--- config.mk ---
export PLATFORM = asap7
export DESIGN_NAME = mmio_uart_tx
export DESIGN_NICKNAME = d
export VERILOG_FILES = /design/src/rtl/mmio_pkg.sv /design/src/rtl/sync_fifo.sv /design/src/rtl/mmio_uart_tx.sv
export SDC_FILE = /design/constraint.sdc
export NUM_CORES = 1
export LEC_CHECK = 0
export BUFFER_PORTS_ARGS = -buffer_cell BUFx2_ASAP7_75t_R
export CAP_MARGIN = 30
export CORE_AREA = 2 2 14.9 12.6
export CORNER = WC
export DETAILED_ROUTE_END_ITERATION = 10
export DIE_AREA = 0 0 16.9 14.6
export GPL_TIMING_DRIVEN = 0
export MAX_ROUTING_LAYER = M5
export PLACE_DENSITY = 0.79
export SLEW_MARGIN = 40
export SYNTH_ARGS = -nofsm -noshare
export SYNTH_HDL_FRONTEND = slang
export SYNTH_SLANG_ARGS = --single-unit
--- constraint.sdc ---
# times in ps, capacitances in fF
create_clock -name clk -period 900 [get_ports clk]
set_input_delay 180 -clock clk [delete_from_list [all_inputs] [get_ports clk]]
set_output_delay 180 -clock clk [all_outputs]
set_load 5 [all_outputs]
--- src/rtl/mmio_pkg.sv ---
// Shared constants and types for the memory-mapped UART transmitter.
// Register map, status bit layout and the serial FSM state encoding.
package mmio_pkg;

    localparam logic [31:0] TX_ADDR   = 32'hFFFF_FF00;
    localparam logic [31:0] STAT_ADDR = 32'hFFFF_FF04;

    localparam int STAT_BUSY  = 0;
    localparam int STAT_EMPTY = 1;
    localparam int STAT_FULL  = 2;
    localparam int STAT_OVF   = 3;

    typedef enum logic [1:0] {
        IDLE,
        START,
        DATA,
        STOP
    } uart_state_t;

endpackage

--- src/rtl/sync_fifo.sv ---
// Single-clock FIFO with wrap-around pointers and an explicit count.
// Push when full and pop when empty are ignored.
module sync_fifo #(
    parameter int WIDTH = 8,
    parameter int DEPTH = 4
) (
    input  logic             clk,
    input  logic             reset,
    input  logic             push,
    input  logic             pop,
    input  logic [WIDTH-1:0] din,
    output logic [WIDTH-1:0] dout,
    output logic             full,
    output logic             empty
);

    localparam int AW = $clog2(DEPTH);
    localparam int CW = AW + 1;

    logic [WIDTH-1:0] mem [DEPTH];
    logic [AW-1:0]    rptr;
    logic [AW-1:0]    wptr;
    logic [CW-1:0]    count;
    logic             do_push;
    logic             do_pop;

    assign full    = (count == CW'(DEPTH));
    assign empty   = (count == '0);
    assign do_push = push && !full;
    assign do_pop  = pop && !empty;
    assign dout    = mem[rptr];

    always_ff @(posedge clk or negedge reset) begin
        if (!reset) begin
            rptr  <= '0;
            wptr  <= '0;
            count <= '0;
        end else begin
            if (do_push) wptr <= wptr + 1'b1;
            if (do_pop)  rptr <= rptr + 1'b1;
            case ({do_push, do_pop})
                2'b10:   count <= count + 1'b1;
                2'b01:   count <= count - 1'b1;
                default: count <= count;
            endcase
        end
    end

    // Storage needs no reset; the pointers define what is valid.
    always_ff @(posedge clk) begin
        if (do_push) mem[wptr] <= din;
    end

endmodule

--- src/rtl/mmio_uart_tx.sv ---
// CPU-store driven 8N1 UART transmitter with a small byte FIFO.
// Status readable at STAT_ADDR; overflow flag is sticky until cleared.
module mmio_uart_tx
    import mmio_pkg::*;
#(
    parameter int CLKS_PER_BIT = 16,
    parameter int FIFO_DEPTH   = 4
) (
    input  logic        clk,
    input  logic        reset,
    input  logic        mem_write,
    input  logic [31:0] data_adr,
    input  logic [31:0] write_data,
    output logic [31:0] read_data,
    output logic        tx,
    output logic        busy
);

    localparam logic [15:0] BIT_LAST = 16'(CLKS_PER_BIT - 1);

    uart_state_t state, state_n;
    logic [15:0] cnt, cnt_n;
    logic [2:0]  idx, idx_n;
    logic [7:0]  shreg, shreg_n;
    logic        ovf;
    logic        pop;
    logic        full;
    logic        empty;
    logic [7:0]  dout;
    logic        tx_wr;
    logic        stat_wr;
    logic        push;
    logic        ovf_set;
    logic        ovf_clr;

    assign tx_wr   = mem_write && (data_adr == TX_ADDR);
    assign stat_wr = mem_write && (data_adr == STAT_ADDR);
    // Uses pre-edge full, so a same-cycle pop never frees a slot.
    assign push    = tx_wr && !full;
    assign ovf_set = tx_wr && full;
    assign ovf_clr = stat_wr && write_data[0];
    assign busy    = !empty || (state != IDLE);

    sync_fifo #(
        .WIDTH (8),
        .DEPTH (FIFO_DEPTH)
    ) u_fifo (
        .clk   (clk),
        .reset (reset),
        .push  (push),
        .pop   (pop),
        .din   (write_data[7:0]),
        .dout  (dout),
        .full  (full),
        .empty (empty)
    );

    always_ff @(posedge clk or negedge reset) begin
        if (!reset) begin
            state <= IDLE;
            cnt   <= '0;
            idx   <= '0;
            shreg <= '0;
            ovf   <= 1'b0;
        end else begin
            state <= state_n;
            cnt   <= cnt_n;
            idx   <= idx_n;
            shreg <= shreg_n;
            if (ovf_set)      ovf <= 1'b1;
            else if (ovf_clr) ovf <= 1'b0;
        end
    end

    always_comb begin
        state_n = state;
        cnt_n   = cnt;
        idx_n   = idx;
        shreg_n = shreg;
        pop     = 1'b0;
        unique case (state)
            IDLE: begin
                if (!empty) begin
                    pop     = 1'b1;
                    shreg_n = dout;
                    cnt_n   = BIT_LAST;
                    state_n = START;
                end
            end
            START: begin
                if (cnt == '0) begin
                    idx_n   = '0;
                    cnt_n   = BIT_LAST;
                    state_n = DATA;
                end else begin
                    cnt_n = cnt - 1'b1;
                end
            end
            DATA: begin
                if (cnt == '0) begin
                    shreg_n = shreg >> 1;
                    cnt_n   = BIT_LAST;
                    if (idx == 3'd7) state_n = STOP;
                    else             idx_n   = idx + 1'b1;
                end else begin
                    cnt_n = cnt - 1'b1;
                end
            end
            STOP: begin
                if (cnt == '0) begin
                    if (!empty) begin
                        pop     = 1'b1;
                        shreg_n = dout;
                        cnt_n   = BIT_LAST;
                        state_n = START;
                    end else begin
                        state_n = IDLE;
                    end
                end else begin
                    cnt_n = cnt - 1'b1;
                end
            end
            default: state_n = IDLE;
        endcase
    end

    always_comb begin
        tx = 1'b1;
        case (state)
            START:   tx = 1'b0;
            DATA:    tx = shreg[0];
            default: tx = 1'b1;
        endcase
    end

    always_comb begin
        read_data = '0;
        if (data_adr == STAT_ADDR) begin
            read_data[STAT_OVF]   = ovf;
            read_data[STAT_FULL]  = full;
            read_data[STAT_EMPTY] = empty;
            read_data[STAT_BUSY]  = busy;
        end
    end

endmodule

==> results of run 1 <==
[logic make-up after synthesis]
group | synth area share, %
flip-flops | 39.8
XOR/XNOR | 2.19
buffers and inverters | 11.3
AND/OR/NAND/NOR | 24.9
other | 0.149
AO/OA/AOI/OAI | 21.7
[per-layer routing]
layer	track usage, %	part of all wire, %	vias to the layer above
M1	-	-	1678
M2	13.5	39	2215
M3	10.2	43	296
M4	3.75	15	41
M5	1.80	2.7	0
M6	-	0	0
M7	-	0	-
[per-stage QoR]
| stage | cells | hold WS, ps |
|---|---|---|
| after floorplan | 511 | 77.6 |
| after global placement | 635 | 81.2 |
| after detailed placement | 635 | 82.3 |
| after CTS | 650 | 84.3 |
| after global routing | 652 | 66.3 |
| final | 652 | 73.3 |
[power by group through the flow]
stage	clock network (mW)	logic [mW]	registers, mW
after floorplan	0	0.00692	0.0612
after global placement	0	0.0108	0.0612
after detailed placement	0	0.0109	0.0612
after CTS	0.0517	0.0109	0.0591
after global routing	0.0543	0.0122	0.0590
final	0.0510	0.0116	0.0591
[layout make-up]
| cell class | count | area share (%) |
|---|---|---|
| clock buffers | 12 | 2.23 |
| flip-flops and latches | 69 | 33.6 |
| clock inverters | 3 | 0.315 |
| well taps | 76 | 3.19 |
| tie cells | 65 | 4.09 |
| plain buffers | 51 | 6.36 |
| multi-input cells | 275 | 41.2 |
| inverters | 51 | 3.21 |
| repair buffers | 50 | 5.73 |
[sequential cells by signal, indices dropped and copies added (netlist names)]
register      cells
cnt              16
u_fifo.wptr       2
u_fifo.mem       32
shreg             8
idx               3
ovf               1
u_fifo.rptr       2
state             2
u_fifo.count      3
[worst max path at each step]
stage	slack, ps	endpoint	startpoint	depth (start not counted)
6_report	189	read_data[2]	data_adr[26]	7
5_1_grt	178	read_data[2]	data_adr[24]	7
4_1_cts	189	read_data[2]	data_adr[26]	7
3_5_place_dp	190	read_data[2]	data_adr[26]	7
3_3_place_gp	192	read_data[2]	data_adr[26]	7
2_1_floorplan	247	read_data[2]	data_adr[26]	5
[worst max-delay path, cell delays in order]
cell and delay (ps):
BUFx2 22, AND3x1 35, AND5x1 61, AND5x1 69
AND3x1 64, AND4x1 54, BUFx2 45
[cells in the final DEF, fill, tap and decap left out, types with 4 or more instances in the layout]
cell / instances
AOI21x1: 4
AND4x2: 4
DFFHQNx1: 32
BUFx2: 83
AND5x1: 5
AND3x1: 13
OA21x2: 49
OR3x1: 9
TIEHIx1: 37
OAI22x1: 4
BUFx3: 8
OA211x2: 20
DFFASRHQNx1: 37
OAI21x1: 8
OR5x1: 4
AND4x1: 15
TIELOx1: 28
AO21x1: 23
AND2x2: 15
BUFx4: 9
INVx1: 51
NOR2x1: 11
BUFx6f: 7
XNOR2x2: 7
NAND2x1: 64
==> impl_metrics.tcl, run 1 <==
set metrics [dict create \
    die_area_sq_um 247 \
    m4_length_um 181 \
    p_leak_nw 935 \
    switching_share_pct 25.9 \
    power-per-cell-area_mw_per_mm2 1750 \
    grt_usage_pct 7.71 \
    final_layout_size_suffix_gt1_share_pct 38.4 \
    drt_pre_antenna_iters 4 \
    initial_util_pct 44.7 \
    grt_setup_unrepaired "no" \
    fin_tns_setup_ps 0 \
    timing.critical_path.fanout_max 5 \
    fillCellCount 642 \
    min-delay-path-class "input pin to asynchronous set/reset pin" \
    top_reg_cell_synth "DFFASRHQNx1" \
    wl_m3_um 497 \
    p_seq_share_pct 48.6 \
    die_h_um 14.6 \
    startpoint_to_endpoint_class_of_the_critical_path "input pin to output port" \
    synth_async_sr_flop_share_pct 53.6 \
    nNetsFinal 639 \
    post_cts_resize_count 0 \
    insertion_delay_ps 92 \
    clk_pin_slew_ps 31 \
    final_core_utilization_pct 52.9 \
    cts.path.max_buffers 2 \
    grt_first_pass_wirelength_mm 1.89 \
    critical_path_data_required_time_ps 720 \
    sw_pwr_mw 0.0316 \
    slew-limit-headroom_pct 62.2 \
    area_overhead_vs_synth_pct 18.3 \
    netlist-cell-type-count 39 \
    hpwl_um 907 \
    antenna_left 0 \
    internal_power_mw 0.0892 \
    postSynthAreaPerCell_sq_um 0.131 \
    post_synth_inst_count 448 \
    worst_pin_slew_ps 121 \
    design_area_sq_um 69.4 \
    power.combinational.fraction_pct 9.5 \
    capturing_element_type_of_the_critical_path "output port" \
    final.period_utilization_pct 79.0 \
    hold_violations 0 \
    gp_routability_congestion 0.620 \
    antennaDiodeCount 0 \
    post-cts-setup-buffers 0 \
    postSynthRegisterBits 69 \
    route.vias.total 4230 \
    synth_sequential_area_ratio_pct 39.8 \
    numPortBuffers 48 \
    synthesis.area_sq_um 58.7 \
    setup_ws_ps 189 \
    clock_skew_ps 6.40 \
    drt-m2-wl_um 457 \
    clock_tree.root_cell "BUFx4" \
    vias_per_cell 6.49 \
    timing.rr.start "cnt[1]" \
    worstSetupStartpointType "input pin" \
    sequential_area_sq_um 23.4 \
    grt_remaining_overflow 0 \
    clock_period_minus_final_worst_setup_slack_ps 711 \
    drc 0 \
    synth_common_cells "NAND2x1, INVx1, OA21x2" \
    run_status "finished clean" \
    total_number_of_placement_rows 38 \
    place_ws_ps 190 \
    multiInputGateArea_sq_um 28.6 \
    maxClockFrequency_mhz 1410 \
    setup_violations 0 \
    htree_levels 3 \
    synth.most_common_cell "NAND2x1" \
    worst_ep_arrival_time_ps 531 \
    regToRegEndpoint "cnt[9]" \
    cts_made_buffers 9 \
    worst-r2r-setup-slack_ps 412 \
    boundaryPins 101 \
    wire_per_inst_um 1.79 \
    via_count_of_the_first_global_routing_pass 3959 \
    floorplan.core_area_sq_um 131 \
    postCtsHoldBufs 0 \
    fp.dieW_um 16.9 \
    power.share.clock_pct 41.9 \
    maximum_number_of_pins_on_one_net_before_global_route_repair 38 \
    ff2ff_path_depth 6 \
    detailedRoute.firstIterationViolations 109 \
    cts_num_sinks 69 \
    largest_vdd_supply_drop_mv 0.708 \
    synthTopCellsByArea "DFFASRHQNx1, DFFHQNx1, NAND2x1, OA21x2, BUFx2" \
    finalMaxSlewViolations 0 \
    yosysTopAreaCellShare_pct 23.9 \
    report.power.total_mw 0.122 \
    top_cell_type_by_total_area_after_synthesis "DFFASRHQNx1" \
    tritoncts_clock_tree "built" \
    timing.max_cap.violations 0 \
    placed_cell_area_sq_um 67.2 \
    yosys_warnings 1 \
    detailed_route_wl_mm 1.17 \
]
No activity file was read; power rests on OpenSTA's default activity.
==> inputs of run 2 (changes only) <==
- PLACE_DENSITY: 0.79 -> 0.82
- clock period: 900 -> 590 ps (I/O delays scaled with it)
==> impl_metrics.tcl, run 2 (synthesis results as in run 1) <==
set metrics [dict create \
    largest_register_ffs 32 \
    min-delay-path-class "input pin to asynchronous set/reset pin" \
    final.period_utilization_pct 97.3 \
    worst_path_largest_cell_delay_ps 70 \
    antenna_left 0 \
    hold_violations 0 \
    worst_ep_arrival_time_ps 456 \
    total_number_of_placement_rows 38 \
    finalMaxSlewViolations 0 \
    htree_levels 3 \
    initial_util_pct 44.7 \
    capturing_element_type_of_the_critical_path "output port" \
    worstSetupStartpointType "input pin" \
    vias_per_cell 6.59 \
    grt_remaining_overflow 0 \
    worst_pin_slew_ps 168 \
    maximum_number_of_pins_on_one_net_before_global_route_repair 38 \
    antennaDiodeCount 0 \
    layout.cells.non_filler 651 \
    gp_routability_congestion 0.628 \
    grt_first_pass_wirelength_mm 1.83 \
    nNetsFinal 637 \
    timing.max_cap.violations 0 \
    critPathSlowestCell "AND5x1" \
    startpoint_to_endpoint_class_of_the_critical_path "input pin to output port" \
    p_leak_nw 928 \
    area_overhead_vs_synth_pct 17.6 \
    wire_per_inst_um 1.80 \
    detailedRoute.firstIterationViolations 98 \
    fin_tns_setup_ps 0 \
    numPortBuffers 48 \
    insertion_delay_ps 94 \
    critical_path_data_required_time_ps 472 \
    cpLargestDelayFamily "simple AND/OR/NAND/NOR gates" \
    final_cell_mix "BUFx2, NAND2x1, INVx1, OA21x2" \
    hpwl_um 907 \
    grt_usage_pct 7.50 \
    slew-limit-headroom_pct 47.4 \
    post-cts-setup-buffers 0 \
    commonest_non_fill_non_tap_cell_in_the_layout "BUFx2" \
    final_layout_size_suffix_gt1_share_pct 38.4 \
    top_register "u_fifo.mem" \
    cts_made_buffers 9 \
    clock_period_minus_final_worst_setup_slack_ps 574 \
    fp.dieW_um 16.9 \
    largest_vdd_supply_drop_mv 1.07 \
    setup_ws_ps 16.1 \
    dp.cells 635 \
    via_count_of_the_first_global_routing_pass 3852 \
    clk_pin_slew_ps 32 \
    timing.critical_path.fanout_max 5 \
    drc 0 \
    die_area_sq_um 247 \
    final_core_utilization_pct 52.6 \
    place_ws_ps 2.54 \
    critPathMostFrequentCell "AND5x1" \
    die_h_um 14.6 \
    worstPathCellList "BUFx2 > AND3x1 > AND5x1 > AND5x1 > AND3x2 > AND4x1 > BUFx3" \
    drt_pre_antenna_iters 4 \
    tritoncts_clock_tree "built" \
    cts_num_sinks 69 \
    cp_num_buf_inv 2 \
    power-per-cell-area_mw_per_mm2 2690 \
    detailed_route_wl_mm 1.17 \
    route.vias.total 4290 \
    run_status "finished clean" \
    grt_setup_unrepaired "no" \
    fillCellCount 669 \
    maxClockFrequency_mhz 1740 \
    clock_skew_ps 7.75 \
    cts.path.max_buffers 2 \
    clock_tree.root_cell "BUFx4" \
    setup_violations 0 \
    floorplan.core_area_sq_um 131 \
    reg.largest.list "u_fifo.mem x32, cnt x16, shreg x8" \
    boundaryPins 101 \
]
[run 2: worst paths after layout]
check	slack, ps	from	endpoint	cells past startpoint
worst min register to register	84	cnt[15]	cnt[15]	1
worst min-delay path	48	reset	cnt[13]	1
worst max register to register	100	cnt[1]	cnt[9]	6
min in group clk	64	write_data[5]	u_fifo.mem[1][5]	2
worst max-delay path	16	data_adr[26]	read_data[2]	7
max in group asynchronous	498	reset	shreg[6]	1
[run 2: report_power, final]
| group | switching [mW] | total, mW | internal [mW] | leakage [nW] |
|---|---|---|---|---|
| combinational | 0.0103 | 0.0165 | 0.00550 | 701 |
| clock | 0.0376 | 0.0789 | 0.0413 | 31.7 |
| sequential | 0.0000000536 | 0.0901 | 0.0899 | 195 |
| total | 0.0479 | 0.186 | 0.137 | 928 |
[run 2: metrics by stage]
stage	total power, mW	area (sq um)	hold slack, ps
5_1_grt	0.191	69.1	43.0
4_1_cts	0.187	69.0	46.0
3_5_place_dp	0.109	67.2	82.9
3_3_place_gp	0.109	67.2	80.4
6_report	0.186	69.1	48.1
2_1_floorplan	0.103	61.5	77.6
[run 2: worst register-to-register path, stage by stage (launching register included)]
cell	delay (ps)
DFFASRHQNx1	123
AND5x2	88
AND5x2	71
AO21x2	48
NAND2x2	36
OA211x2	74
AOI21x1	20
[run 2: layer usage]
layer  GRT usage (%)  share of wire [%]  vias to the layer above  wire [um]
M4              3.12                 15                       49        178
M1                 -                  -                     1675          -
M5              2.69                4.6                        0         54
M7                 -                  0                        -          0
M2              12.8                 38                     2261        442
M3              9.89                 42                      305        493
M6                 -                  0                        0          0
[run 2: repair_timing]
item                                   in CTS  in global routing
setup endpoints to repair                   0                  1
hold buffers                                0                  0
endpoints found under the hold margin       0                  0
gates resized for setup                     0                  2
[run 2: area by class of cell]
cell class | instances | area (sq um) | area share (%)
plain buffers | 51 | 4.42 | 6.40
repair buffers | 48 | 3.53 | 5.11
clock buffers | 13 | 1.62 | 2.34
flip-flops and latches | 69 | 23.4 | 33.8
inverters | 51 | 2.23 | 3.23
clock inverters | 3 | 0.219 | 0.317
well taps | 76 | 2.22 | 3.21
multi-input cells | 275 | 28.6 | 41.5
tie cells | 65 | 2.84 | 4.12
